**src/rtl/weight_stream_tx.sv**
```systemverilog
// Serialises one captured 5x5 weight filter into the 32-bit write stream of the weight row buffer.
// Build option: define WEIGHT_TX_BACK_TO_BACK_EN to accept a new frame on the last-word transfer edge.
module weight_stream_tx #(
   parameter int INPUT_WIDTH  = 32,
   parameter int OUTPUT_WIDTH = 32
) (
   input  logic                    CLK,
   input  logic                    RESET,
   input  logic                    LOAD_VALID,
   output logic                    LOAD_READY,
   input  logic [39:0]             LOAD_ROW_0,
   input  logic [39:0]             LOAD_ROW_1,
   input  logic [39:0]             LOAD_ROW_2,
   input  logic [39:0]             LOAD_ROW_3,
   input  logic [39:0]             LOAD_ROW_4,
   input  logic [3:0]              PARAM_R,
   input  logic [3:0]              PARAM_S,
   input  logic                    OUT_EN,
   output logic                    OUT_VALID,
   output logic [OUTPUT_WIDTH-1:0] OUT_DATA,
   output logic                    OUT_LAST,
   output logic                    DONE
);

   typedef enum logic {ST_IDLE, ST_SEND} state_t;

   state_t                  state_q, state_d;
   logic [199:0]            row_q;
   logic                    dense_q;
   logic [2:0]              n_q;
   logic [2:0]              idx_q;
   logic [OUTPUT_WIDTH-1:0] data_q;
   logic                    done_q;

   logic [199:0]            load_bus;
   logic [2:0]              r_eff;
   logic [2:0]              n_in;
   logic                    dense_in;
   logic                    in_send;
   logic                    is_last;
   logic                    accept;
   logic                    xfer;
   logic                    xfer_last;

   // Dense mode walks the 200-bit row concatenation in 32-bit steps; row mode takes the top 32 bits of each row.
   function automatic logic [INPUT_WIDTH-1:0] pick_word(input logic [199:0] rows,
                                                        input logic         dense,
                                                        input logic [2:0]   idx);
      logic [INPUT_WIDTH-1:0] w;
      w = '0;
      if (dense) begin
         case (idx)
            3'd0: w = rows[199:168];
            3'd1: w = rows[167:136];
            3'd2: w = rows[135:104];
            3'd3: w = rows[103:72];
            3'd4: w = rows[71:40];
            3'd5: w = rows[39:8];
            3'd6: w = {rows[7:0], 24'h0};
            default: w = '0;
         endcase
      end else begin
         case (idx)
            3'd0: w = rows[199:168];
            3'd1: w = rows[159:128];
            3'd2: w = rows[119:88];
            3'd3: w = rows[79:48];
            3'd4: w = rows[39:8];
            3'd5: w = rows[39:8];
            3'd6: w = {rows[7:0], 24'h0};
            default: w = '0;
         endcase
      end
      return w;
   endfunction

   assign load_bus = {LOAD_ROW_0, LOAD_ROW_1, LOAD_ROW_2, LOAD_ROW_3, LOAD_ROW_4};

   always_comb begin
      r_eff = PARAM_R[2:0];
      if (PARAM_R == 4'd0) begin
         r_eff = 3'd1;
      end else if (PARAM_R > 4'd5) begin
         r_eff = 3'd5;
      end
      dense_in = (PARAM_S >= 4'd5);
      n_in     = (dense_in || (r_eff == 3'd5)) ? 3'd7 : r_eff;
   end

   assign in_send   = (state_q == ST_SEND);
   assign is_last   = (idx_q == (n_q - 3'd1));
   assign OUT_VALID = in_send;
   assign OUT_LAST  = in_send & is_last;
   assign OUT_DATA  = data_q;
   assign DONE      = done_q;

`ifdef WEIGHT_TX_BACK_TO_BACK_EN
   assign LOAD_READY = (state_q == ST_IDLE) | (OUT_LAST & OUT_EN);
`else
   assign LOAD_READY = (state_q == ST_IDLE);
`endif

   always_ff @(posedge CLK or posedge RESET) begin
      if (RESET) begin
         state_q <= ST_IDLE;
      end else begin
         state_q <= state_d;
      end
   end

   always_comb begin
      state_d   = state_q;
      accept    = LOAD_VALID & LOAD_READY;
      xfer      = in_send & OUT_EN;
      xfer_last = xfer & is_last;
      case (state_q)
         ST_IDLE: if (accept) state_d = ST_SEND;
         ST_SEND: if (xfer_last && !accept) state_d = ST_IDLE;
         default: state_d = ST_IDLE;
      endcase
   end

   // On accept, w0 is built straight from the load bus so it is registered in the same edge as the rows.
   always_ff @(posedge CLK or posedge RESET) begin
      if (RESET) begin
         row_q   <= '0;
         dense_q <= 1'b0;
         n_q     <= 3'd1;
         idx_q   <= '0;
         data_q  <= '0;
         done_q  <= 1'b0;
      end else begin
         done_q <= xfer_last;
         if (accept) begin
            row_q   <= load_bus;
            dense_q <= dense_in;
            n_q     <= n_in;
            idx_q   <= '0;
            data_q  <= pick_word(load_bus, dense_in, 3'd0);
         end else if (xfer) begin
            if (is_last) begin
               idx_q  <= '0;
               data_q <= '0;
            end else begin
               idx_q  <= idx_q + 3'd1;
               data_q <= pick_word(row_q, dense_q, idx_q + 3'd1);
            end
         end
      end
   end

endmodule

```
**config.mk**
```make
export PLATFORM = ihp-sg13g2
export DESIGN_NAME = weight_stream_tx
export DESIGN_NICKNAME = d
export VERILOG_FILES = /design/src/rtl/weight_stream_tx.sv
export SDC_FILE = /design/constraint.sdc
export NUM_CORES = 1
export LEC_CHECK = 0
export BUFFER_PORTS_ARGS = -buffer_cell sg13g2_buf_2
export CORE_MARGIN = 20
export CORE_UTILIZATION = 52
export DETAILED_ROUTE_END_ITERATION = 10
export PLACE_DENSITY = 0.86
export SETUP_SLACK_MARGIN = 0.5
export SLEW_MARGIN = 20
export SYNTH_ARGS = -nofsm -noshare
export SYNTH_HDL_FRONTEND = slang
export SYNTH_SLANG_ARGS = --single-unit
```
**constraint.sdc**
```tcl
create_clock -name CLK -period 6.6 [get_ports CLK]
set_input_delay 0.66 -clock CLK [delete_from_list [all_inputs] [get_ports CLK]]
set_output_delay 0.66 -clock CLK [all_outputs]
set_load 0.02 [all_outputs]
```
# After elaboration in Yosys (flattened, before gate mapping)
# Index checks and enable logic that the tools add are counted.
# Widths: inputs -> output; s select.
[word_totals]
ff_bits = 241
latchBits = 0
mem_bits_rw = 0
mem_bits_ro = 0
input_bits = 212
out_inout_bits = 36
mem_count = 0
[op_classes]
addsub = 2
n_mul = 0
n_div = 0
order_cmp = 2
n_eq_ne = 8
shifts = 0
muxes = 15
n_bitwise = 5
n_reduce_logical = 7
[ops]
columns = ["operator", "n"]
rows = [
  ["$pmux 32 s7", 1],
  ["$pmux 32 s6", 1],
  ["$mux 32", 4],
  ["$mux 3", 6],
  ["$eq 3x3->1 const B", 4],
  ["$eq 3x2->1 const B", 2],
  ["$and 1x1->1", 4],
  ["$ge 4x3->1 const B", 1],
  ["$gt 4x3->1 const B", 1],
  ["$logic_not 4->1", 1],
  ["$add 3x1->3 const B", 1],
  ["$eq 3x1->1 const B", 1],
  ["$eq 3x3->1", 1],
  ["$logic_not 3->1", 1],
  ["$sub 3x1->3 const B", 1],
  ["$mux 1", 2],
  ["$pmux 1 s2", 1],
  ["$reduce_bool 2->1", 1],
  ["$reduce_or 2->1", 1],
  ["$logic_and 1x1->1", 1],
  ["$logic_not 1->1", 1],
  ["$logic_or 1x1->1", 1],
  ["$not 1->1", 1],
]

# Depth between registers and ports, before layout
# Gate-level depths: netlist (run 1).
[logic_depth]
depth_word = 8
mapped_depth = 8
mapped_depth_nobuf = 5

# Worst setup path before layout (run 1)
# Ideal clock, no wire load.
[synth_path]
path_type = "reg2out"
start = "register state_q (netlist: OUT_VALID)"
end = "output port OUT_LAST"
t_arrival_ns = 0.865
t_required_ns = 5.940
setup_slack_ns = 5.075
stages_incl_launch_ff = 5
cell_sequence = "dfrbpq_1 -> inv_1 -> buf_1 -> buf_1 -> a21oi_1"
[synth_between]
elab_chain_cells = 1
[synth_rtl]
columns = ["element", "line_no", "rtl"]
rows = [
  ["start, declared", "27", "state_t state_q, state_d;"],
  ["start signal, assigned", "107", "state_q <= state_d;"],
  ["$and 1x1->1", "93", "assign OUT_LAST = in_send & is_last;"],
  ["end, declared", "21", "output logic OUT_LAST,"],
]
# Every way passes these cells.

# Final worst setup path (run 1)
[layout_path]
start = "register idx_q[0]"
end = "register data_q[7] (netlist: OUT_DATA[7])"
[layout_between]
elab_chain_cells = 8
[layout_rtl]
columns = ["element", "line_no", "rtl"]
rows = [
  ["start, declared", "31", "logic [2:0] idx_q;"],
  ["start signal, assigned", "145", "idx_q <= idx_q + 3'd1;"],
  ["$add 3x1->3", "146", "data_q <= pick_word(row_q, dense_q, idx_q + 3'd1);"],
  ["$eq 3x3->1", "52, 63", ""],
  ["$reduce_or 2->1 (no line)", "--", ""],
  ["$pmux 32 s6", "63", "case (idx)"],
  ["$mux 32", "51", "if (dense) begin"],
  ["$mux 32 *", "141", "if (is_last) begin"],
  ["$mux 32 *", "140", "end else if (xfer) begin"],
  ["$mux 32 *", "134", "if (accept) begin"],
  ["end signal, assigned", "139", "data_q <= pick_word(load_bus, dense_in, 3'd0);"],
  ["end signal, assigned", "146", ""],
  ["end, declared", "32", "logic [OUTPUT_WIDTH-1:0] data_q;"],
]
# Mark *: on every way between the ends. The rest lies on a longest branch, timed or not. The select of a mux whose other input is x is not followed.
# A chain may end at the register's enable or synchronous reset.

==> results of run 1 <==
where the power goes:
part | total, W | switching (W) | internal, W
registers | 0.00322 | 0.000319 | 0.00290
logic | 0.00182 | 0.000854 | 0.000967
clock network | 0.00125 | 0.000424 | 0.000825
total | 0.00629 | 0.00160 | 0.00470
layer usage:
metal | vias up | track usage (%) | routed length, um | part of all wire [%]
Metal3 | 172 | 18.3 | 23700 | 47
Metal4 | 0 | 0.385 | 1420 | 2.8
Metal5 | - | 0 | 0 | 0
Metal1 | 4214 | - | - | -
Metal2 | 3955 | 26.3 | 25400 | 50
registers in the layout, indices dropped and copies added (netlist names):
signal	flops
dense_q	1
n_q	3
DONE	1
idx_q	3
OUT_VALID	1
row_q	200
OUT_DATA	32
area by class of cell:
type / count / area share, %
clock inverter: 1 / 0.0216
multi-input combinational: 541 / 33.4
clock buffer: 42 / 6.77
sequential: 241 / 46.8
inverter: 14 / 0.309
timing repair buffer: 382 / 12.8
cells by family after synthesis:
logic type | Yosys count
buf+inv | 89
mux | 279
xor+xnor | 4
simple gates | 90
flops | 241
compound gates | 168
tightest hold or removal path: cells and delay by family (launching register included):
family / cells / cell delay [ns]
AOI/OAI and AO/OA: 1 / 0.06
DFF: 1 / 0.16
buffers and inverters: 1 / 0.04
layout by cell type, fill, tap and decap left out, drive strengths merged, types with 15 or more instances in the layout:
cell and instances:
nand2 31, buf 424, nor2b 23, dfrbpq 241, a221oi 48, a22oi 46
o21ai 61, nor3 17, inv 15, mux2 247, mux4 32
path summary, 6_finish.rpt:
check | cells past startpoint | start | to
setup / recovery | 9 | idx_q[0]$_DFFE_PP0P_ | OUT_DATA[7]$_DFFE_PP0P_
hold / removal | 2 | row_q[13]$_DFFE_PP0P_ | row_q[13]$_DFFE_PP0P_
setup reg to reg | 9 | idx_q[0]$_DFFE_PP0P_ | OUT_DATA[7]$_DFFE_PP0P_
hold reg to reg | 2 | row_q[13]$_DFFE_PP0P_ | row_q[13]$_DFFE_PP0P_
max in group asynchronous | 9 | RESET | OUT_DATA[10]$_DFFE_PP0P_
min in group asynchronous | 2 | RESET | row_q[158]$_DFFE_PP0P_
metrics by stage:
stage	total power [W]	util [%]	hold slack, ns	setup WS, ns	instance area, um2
finish	0.00629	63.4	0.310	4.32	25200
global route	0.00653	63.4	0.324	4.16	25200
floorplan	0.00455	-	0.281	1.66	21400
global placement	0.00496	59.1	0.299	4.16	23500
CTS	0.00628	63.4	0.312	4.30	25200
detailed placement	0.00502	59.1	0.304	4.09	23500
==> reports/metrics.csv, run 1 <==
metric;value;unit
run status;finished clean;
hpwl dp;41000;um
Clock Sinks;241;
pins over their fanout limit;0;
post-DR wirelength/cell;41.4;um
post-route ant nets;0;
DRT iter0 DRCs;482;
fin cells;1221;
Min-Delay Path Class;flop to flop;
Worst EP arrival;2.44;ns
Final min period;2.28;ns
XOR/XNOR share of the synthesized area;0.272;%
fmax;438;MHz
Vias;8341;
largest net degree at the start of global routing;9;
simple logic cell fraction of the synthesized area;3.65;%
top cells by count, synth;mux2_1, dfrbpq_1, o21ai_1;
Initial Util;53.7;%
Synth area leader;dfrbpq_1;
Port Buffers;247;
crit path launch type;flop;
RSZ-0062 raised after global routing;no;
first-pass GRT wire length;72600;um
Max-Cap Viols;0;
Final Setup Violations;0;
Hold Buf Count CTS;0;
Longest Clk Path Bufs;3;
Syn-to-layout area delta;18.0;%
top-area cell type share of the netlist area;55.2;%
delay-heaviest family, CP;buffers and inverters;
PD cells;249;nW/um2
reg2reg setup slack;4.32;ns
Worst Max-Slew Pin Slew;0.446;ns
clock-pin slew on the worst setup and hold paths;0.03;ns
Multi-input gate area;8420;um2
WP data required;6.75;ns
Slew headroom;82.2;%
H-tree depth;3;
CTS Buf Count;40;
final hold vios;0;
I/O pins;248;
Compound-Gate Fraction of Synth Area;8.78;%
DRC violations left;0;
Mapped Area;21400;um2
Die X;243;um
leak pwr;1110;nW
kind of critical path;flop to flop;
most common cell in the netlist;mux2_1;
Yosys reg bits;241;
drt pass-1 iters;4;
largest family of logic cells by synthesized area;multiplexers;
dpl cells;1178;
Critical Path End Type;flop;
Nets;1432;
Well-Tap Cells;0;
core footprint;39800;um2
total wire length;50500;um
Synth Instances;871;
slowest cell delay on critical path;0.41;ns
synth unique cells;30;
ANT cells;0;
multiplexer share of the synthesized area;26.7;%
Most common cell on crit path;buf_1;
CTS tree;done;
post-DR vias/cell;6.83;
die height;243;um
row count;52;
fin. max-slew vios;0;
die area;58900;um2
synth warn;1;
Root Buffer;buf_8;
worst-skew pair later-pin latency;0.29;ns
Worst VDD drop;3980;uV
worst-path fanout max;8;
post-CTS resize count;0;
syn_nets;1083;
dominant synthesized flop cell;dfrbpq_1;
syn avg cell area;24.5;um2
register area;11800;um2
post-synthesis sequential area ratio;55.2;%
CP Cell Sequence;buf_1 > buf_1 > buf_1 > buf_1 > mux4_1 > nor2b_1 > nor3_1 > a221oi_1 > o21ai_1;
Fillers;1818;
Worst Clk Skew;0.00708;ns
Buf/Inv on CP;4;
postcts setup bufs;0;
final worst-path cycle share;34.6;%
vias in the first global route;8864;
initial antenna violation count;0;
synth top area cells;dfrbpq_1, mux2_1, mux4_1;
RD Place Congestion;0.579;
Critical-path top delay cell;buf_1;
TNS Setup;0;ns
share of post-route cells with drive strength above 1;24.0;%
GRT overflow;0;
Total Routing Usage GR;11.0;%
(Power assumes the default switching activity.)
==> run 2, diff against run 1 <==
- CORE_UTILIZATION: 52 -> 50
- PLACE_DENSITY: 0.86 -> 0.87
- clock period: 6.6 -> 2.02 ns (I/O delays scaled with it)
==> run 2 against run 1 <==
Die area grew 3.3%; via count grew 4.4%; clock power grew to 3.3 times the previous value; cell count grew 0.90%; critical path type unchanged; global-route usage grew 0.10 points; critical endpoint is now OUT_DATA[23]$_DFFE_PP0P_; critical path depth shrank 1; largest power group unchanged; largest cell class unchanged; utilization shrank 1.7 points; sequential power grew to 3.3 times the previous value; clock-buffer cell count is the same; routed wire length grew 4.4%.
==> reports/metrics.csv, run 2 (synthesis results as in run 1) <==
metric;value;unit
Post-DP Area;23600;um2
Port Buffers;247;
crit path launch type;flop;
H-tree depth;3;
run status;finished clean;
I/O pins;248;
Die X;247;um
Clock Power Share;19.6;%
Nets;1443;
Slew headroom;85.4;%
Worst EP arrival;1.61;ns
Most flops, register;row_q;
Final Instance Area;25500;um2
Reg-to-Reg End;OUT_DATA[23]$_DFFE_PP0P_;
fmax;692;MHz
RD Place Congestion;0.591;
WP data required;2.19;ns
Worst Hold Slack;0.0741;ns
clock-pin slew on the worst setup and hold paths;0.02;ns
die area;60900;um2
final core utilization;61.7;%
initial antenna violation count;0;
kind of critical path;flop to flop;
CTS tree;done;
Worst Reg2Reg Path Length in Cells;8;
commonest non-fill, non-tap cell in the layout;buf_2;
Final Setup Violations;0;
Buf/Inv on CP;3;
dpl cells;1184;
ANT cells;0;
Well-Tap Cells;0;
Root Buffer;buf_8;
Metal2 wire length;23900;um
post-DR vias/cell;7.07;
final hold vios;0;
RSZ-0062 raised after global routing;no;
hpwl dp;42900;um
Initial Util;51.7;%
Hold Buf Count CTS;0;
Setup crit end;OUT_DATA[23]$_DFFE_PP0P_;
die height;247;um
Clock Sinks;241;
fin. max-slew vios;0;
Worst VDD drop;10900;uV
Critical Path End Type;flop;
cell internal pwr;0.0155;W
switching part of the total;25.6;%
sequential share of power;51.4;%
pins over their fanout limit;0;
Final min period;1.45;ns
Metal4 WL;2750;um
most frequent cells in the layout;buf_2, mux2_1, dfrbpq_1;
max FFs per register;200;
reg2reg setup slack;0.57;ns
Critical-path top delay cell;dfrbpq_2;
CP Cell Sequence;buf_2 > buf_2 > buf_4 > mux2_1 > a221oi_1 > nor3_1 > a221oi_1 > o21ai_1;
fin cells;1232;
Metal3 wire length;26000;um
Psw;0.00531;W
worst-path fanout max;8;
worst hold start;LOAD_ROW_4[10];
Longest Clk Path Bufs;3;
Max-Cap Viols;0;
Min-Delay Path Class;input pin to flop;
Combinational Power Share;29.0;%
Critical path origin;idx_q[1]$_DFFE_PP0P_;
Vias;8707;
share of post-route cells with drive strength above 1;28.1;%
Fillers;1909;
Worst Clk Skew;0.00840;ns
post-route ant nets;0;
GRT overflow;0;
vias in the first global route;9173;
CP Depth;8;
row count;53;
worst-skew pair later-pin latency;0.29;ns
drt pass-1 iters;4;
total wire length;52700;um
PD cells;815;nW/um2
post-DR wirelength/cell;42.8;um
delay-heaviest family, CP;buffers and inverters;
DRC violations left;0;
largest net degree at the start of global routing;9;
Syn-to-layout area delta;19.4;%
final worst-path cycle share;71.6;%
Worst Max-Slew Pin Slew;0.366;ns
CTS Buf Count;40;
TNS Setup;0;ns
Crit Reg-Reg Startpoint;idx_q[1]$_DFFE_PP0P_;
core footprint;41400;um2
slowest cell delay on critical path;0.23;ns
Total Routing Usage GR;11.1;%
DRT iter0 DRCs;608;
first-pass GRT wire length;75300;um
leak pwr;1200;nW
==> run 2: layout make-up <==
class / instances / area [um2] / share of cell area, %
multi-input combinational: 541 / 8480 / 33.2
inverter: 14 / 83.5 / 0.327
clock inverter: 1 / 5.44 / 0.0213
sequential: 241 / 11800 / 46.3
clock buffer: 42 / 1710 / 6.70
timing repair buffer: 393 / 3440 / 13.5
==> run 2: power groups by stage <==
stage	sequential, W	combinational, W	clock (W)
2_1_floorplan	0.0102	0.00452	0
3_3_place_gp	0.0106	0.00559	0
3_5_place_dp	0.0107	0.00574	0
4_1_cts	0.0107	0.00584	0.00408
5_1_grt	0.0108	0.00643	0.00423
6_report	0.0107	0.00602	0.00409
==> run 2: worst reg2reg max path: cells and delay by family, from the launching register on <==
kind / cells / stage delay, ns
flip-flops: 1 / 0.23
multiplexers: 1 / 0.17
AND/OR/NAND/NOR: 1 / 0.11
AO/OA/AOI/OAI: 3 / 0.37
buffers and inverters: 3 / 0.45
==> run 2: per-stage QoR <==
step | setup WS (ns) | power (W)
after floorplan | 0.549 | 0.0148
after global placement | 0.382 | 0.0162
after detailed placement | 0.314 | 0.0164
after CTS | 0.486 | 0.0206
after global routing | 0.494 | 0.0215
final | 0.574 | 0.0208
==> run 2: worst min-delay path by stage <==
stage | endpoint | slack, ns | depth (start not counted)
detailed placement | row_q[13]$_DFFE_PP0P_ | 0.30 | 2
CTS | row_q[10]$_DFFE_PP0P_ | 0.05 | 3
finish | row_q[10]$_DFFE_PP0P_ | 0.07 | 3
global route | row_q[8]$_DFFE_PP0P_ | 0.05 | 3
floorplan | row_q[10]$_DFFE_PP0P_ | 0.28 | 2
global placement | row_q[13]$_DFFE_PP0P_ | 0.30 | 2
==> run 2: timing repair <==
action	CTS	global route
endpoints found under the hold margin	0	0
pin swaps	2	4
gates resized for setup	17	28
endpoints found under the setup margin	36	35
setup buffers	0	5
==> run 2: routing by layer <==
| metal | track usage [%] | part of all wire, % | up-vias |
|---|---|---|---|
| Metal3 | 19.7 | 49 | 301 |
| Metal4 | 0.856 | 5.2 | 2 |
| Metal1 | - | - | 4245 |
| Metal2 | 24.6 | 45 | 4159 |
| Metal5 | 0 | 0.021 | - |
==> run 3, diff against run 2 <==
- clock period: 2.02 -> 1.15 ns (I/O delays scaled with it)
==> run 3 against run 2 <==
Clock-buffer cell count unchanged; critical path depth up 3; non-clock buffer count up 256; flip-flop and latch count unchanged; largest power group unchanged; the flow now finishes with violations (negative setup slack); global-route usage up 3.4 points; first-iteration DRC count up 110%; sequential power up 79%; via count up 32%; cell count up 21%.
==> reports/metrics.csv, run 3 (synthesis results as in run 1) <==
metric;value;unit
hpwl dp;43200;um
post-DR wirelength/cell;50.0;um
leak pwr;1010;nW
CP Cell Sequence;buf_8 > and2_2 > buf_2 > nand4_1 > buf_1 > buf_1 > nand4_1 > buf_2 > buf_16 > buf_8 > o21ai_1;
sequential share of power;43.9;%
RSZ-0062 raised after global routing;yes;
Root Buffer;buf_8;
crit path launch type;flop;
CTS tree;done;
Well-Tap Cells;0;
CTS Buf Count;40;
Most flops, register;row_q;
dpl cells;1249;
Worst Clk Skew;0.0144;ns
Worst EP arrival;1.59;ns
Final Setup Violations;39;
reg2reg setup slack;-0.30;ns
Worst Reg2Reg Path Length in Cells;11;
RD Place Congestion;0.574;
Fillers;1219;
pins over their fanout limit;0;
slowest cell delay on critical path;0.21;ns
fin. max-slew vios;0;
Longest Clk Path Bufs;3;
Clock Sinks;241;
Final min period;1.45;ns
fin cells;1488;
ANT cells;0;
final worst-path cycle share;127;%
Total Routing Usage GR;14.5;%
largest net degree at the start of global routing;9;
H-tree depth;3;
initial antenna violation count;0;
die area;60900;um2
DRC violations left;0;
Clock Power Share;17.0;%
fmax;687;MHz
Crit Reg-Reg Startpoint;idx_q[1]$_DFFE_PP0P_;
Combinational Power Share;39.1;%
Nets;1699;
row count;53;
Psw;0.0123;W
worst hold start;LOAD_ROW_1[8];
I/O pins;248;
kind of critical path;flop to flop;
Worst Max-Slew Pin Slew;0.306;ns
commonest non-fill, non-tap cell in the layout;buf_2;
GRT overflow;0;
max FFs per register;200;
most frequent cells in the layout;buf_2, mux2_1, dfrbpq_1;
Max-Cap Viols;0;
DRT iter0 DRCs;1261;
worst-skew pair later-pin latency;0.30;ns
PD cells;1360;nW/um2
cell internal pwr;0.0314;W
Reg-to-Reg End;OUT_DATA[19]$_DFFE_PP0P_;
vias in the first global route;10710;
share of post-route cells with drive strength above 1;36.2;%
Slew headroom;87.8;%
Hold Crit Depth;2;
run status;complete, but fails checks;
clock-pin slew on the worst setup and hold paths;0.03;ns
die height;247;um
Worst Setup Slack, final;-0.305;ns
post-route ant nets;0;
post-DR vias/cell;7.75;
total wire length;74300;um
WP data required;1.29;ns
failing checks;negative setup slack;
final hold vios;0;
Initial Util;51.7;%
dpl ws;-0.170;ns
switching part of the total;28.1;%
Hold Path End;row_q[128]$_DFFE_PP0P_;
Critical Path End Type;flop;
Vias;11528;
Min-Delay Path Class;input pin to flop;
Worst VDD drop;16300;uV
worst-path fanout max;7;
Die X;247;um
first-pass GRT wire length;97100;um
core footprint;41400;um2
Critical-path top delay cell;dfrbpq_2;
drt pass-1 iters;5;
Port Buffers;247;
Syn-to-layout area delta;50.7;%
==> run 3: changes by cell type in the layout (fill, tap and decap cells not counted), sizes merged <==
cell,change
buf,+169
dlygate4sd3,+87
==> run 3: power by group through the flow <==
stage	Clock, W	Combinational [W]	Sequential, W
floorplan	0	0.00857	0.0180
global placement	0	0.0114	0.0186
detailed placement	0	0.0117	0.0188
CTS	0.00717	0.0147	0.0188
global route	0.00763	0.0177	0.0194
finish	0.00744	0.0171	0.0192
==> run 3: worst max-delay path, delay by kind of cell (launching register included) <==
family                 cells  cell delay [ns]
AO/OA/AOI/OAI              1             0.14
buffers and inverters      7             0.68
flip-flops                 1             0.21
AND/OR/NAND/NOR            3             0.28
==> run 3: routing by layer <==
layer,routed length [um],up-vias,GRT usage [%]
Metal2,35600,5670,37.4
Metal4,9210,26,1.96
Metal5,150,-,0.147
Metal3,29400,1074,20.5
Metal1,-,4758,-
==> run 3: area by class of cell <==
type,count,area [um2],share of cell area (%)
clock inverter,1,5.44,0.0169
multi-input combinational,541,8560,26.6
timing repair buffer,649,9940,30.8
clock buffer,42,1710,5.30
sequential,241,11900,36.9
inverter,14,131,0.405
==> run 3: repair_timing <==
item | 4_1_cts | 5_1_grt
pin swaps | 26 | 45
hold endpoints to repair | 80 | 7
resized for setup | 261 | 53
hold buffers | 80 | 7
endpoints found under the setup margin | 277 | 277
setup buffers | 75 | 34
==> run 3: worst max-delay path by stage <==
stage,from,endpoint,slack (ns),cells past startpoint
floorplan,idx_q[1]$_DFFE_PP0P_,idx_q[1]$_DFFE_PP0P_,0.13,7
global placement,idx_q[0]$_DFFE_PP0P_,OUT_DATA[17]$_DFFE_PP0P_,-0.13,8
detailed placement,idx_q[0]$_DFFE_PP0P_,OUT_DATA[17]$_DFFE_PP0P_,-0.17,8
CTS,idx_q[1]$_DFFE_PP0P_,OUT_LAST,-0.19,6
global route,idx_q[1]$_DFFE_PP0P_,OUT_LAST,-0.35,8
finish,idx_q[1]$_DFFE_PP0P_,OUT_DATA[19]$_DFFE_PP0P_,-0.30,11
==> run 3: per-stage QoR <==
stage / TNS [ns] / area [um2] / util, % / hold WS [ns] / power (W)
detailed placement: -4.41 / 24900 / 60.3 / 0.285 / 0.0304
floorplan: 0 / 22300 / - / 0.208 / 0.0266
global placement: -3.32 / 24900 / 60.3 / 0.282 / 0.0300
finish: -9.23 / 32200 / 77.9 / 0.0161 / 0.0437
global route: -11.46 / 32200 / 77.9 / -0.00200 / 0.0447
CTS: -2.98 / 31400 / 75.9 / 0.000458 / 0.0407
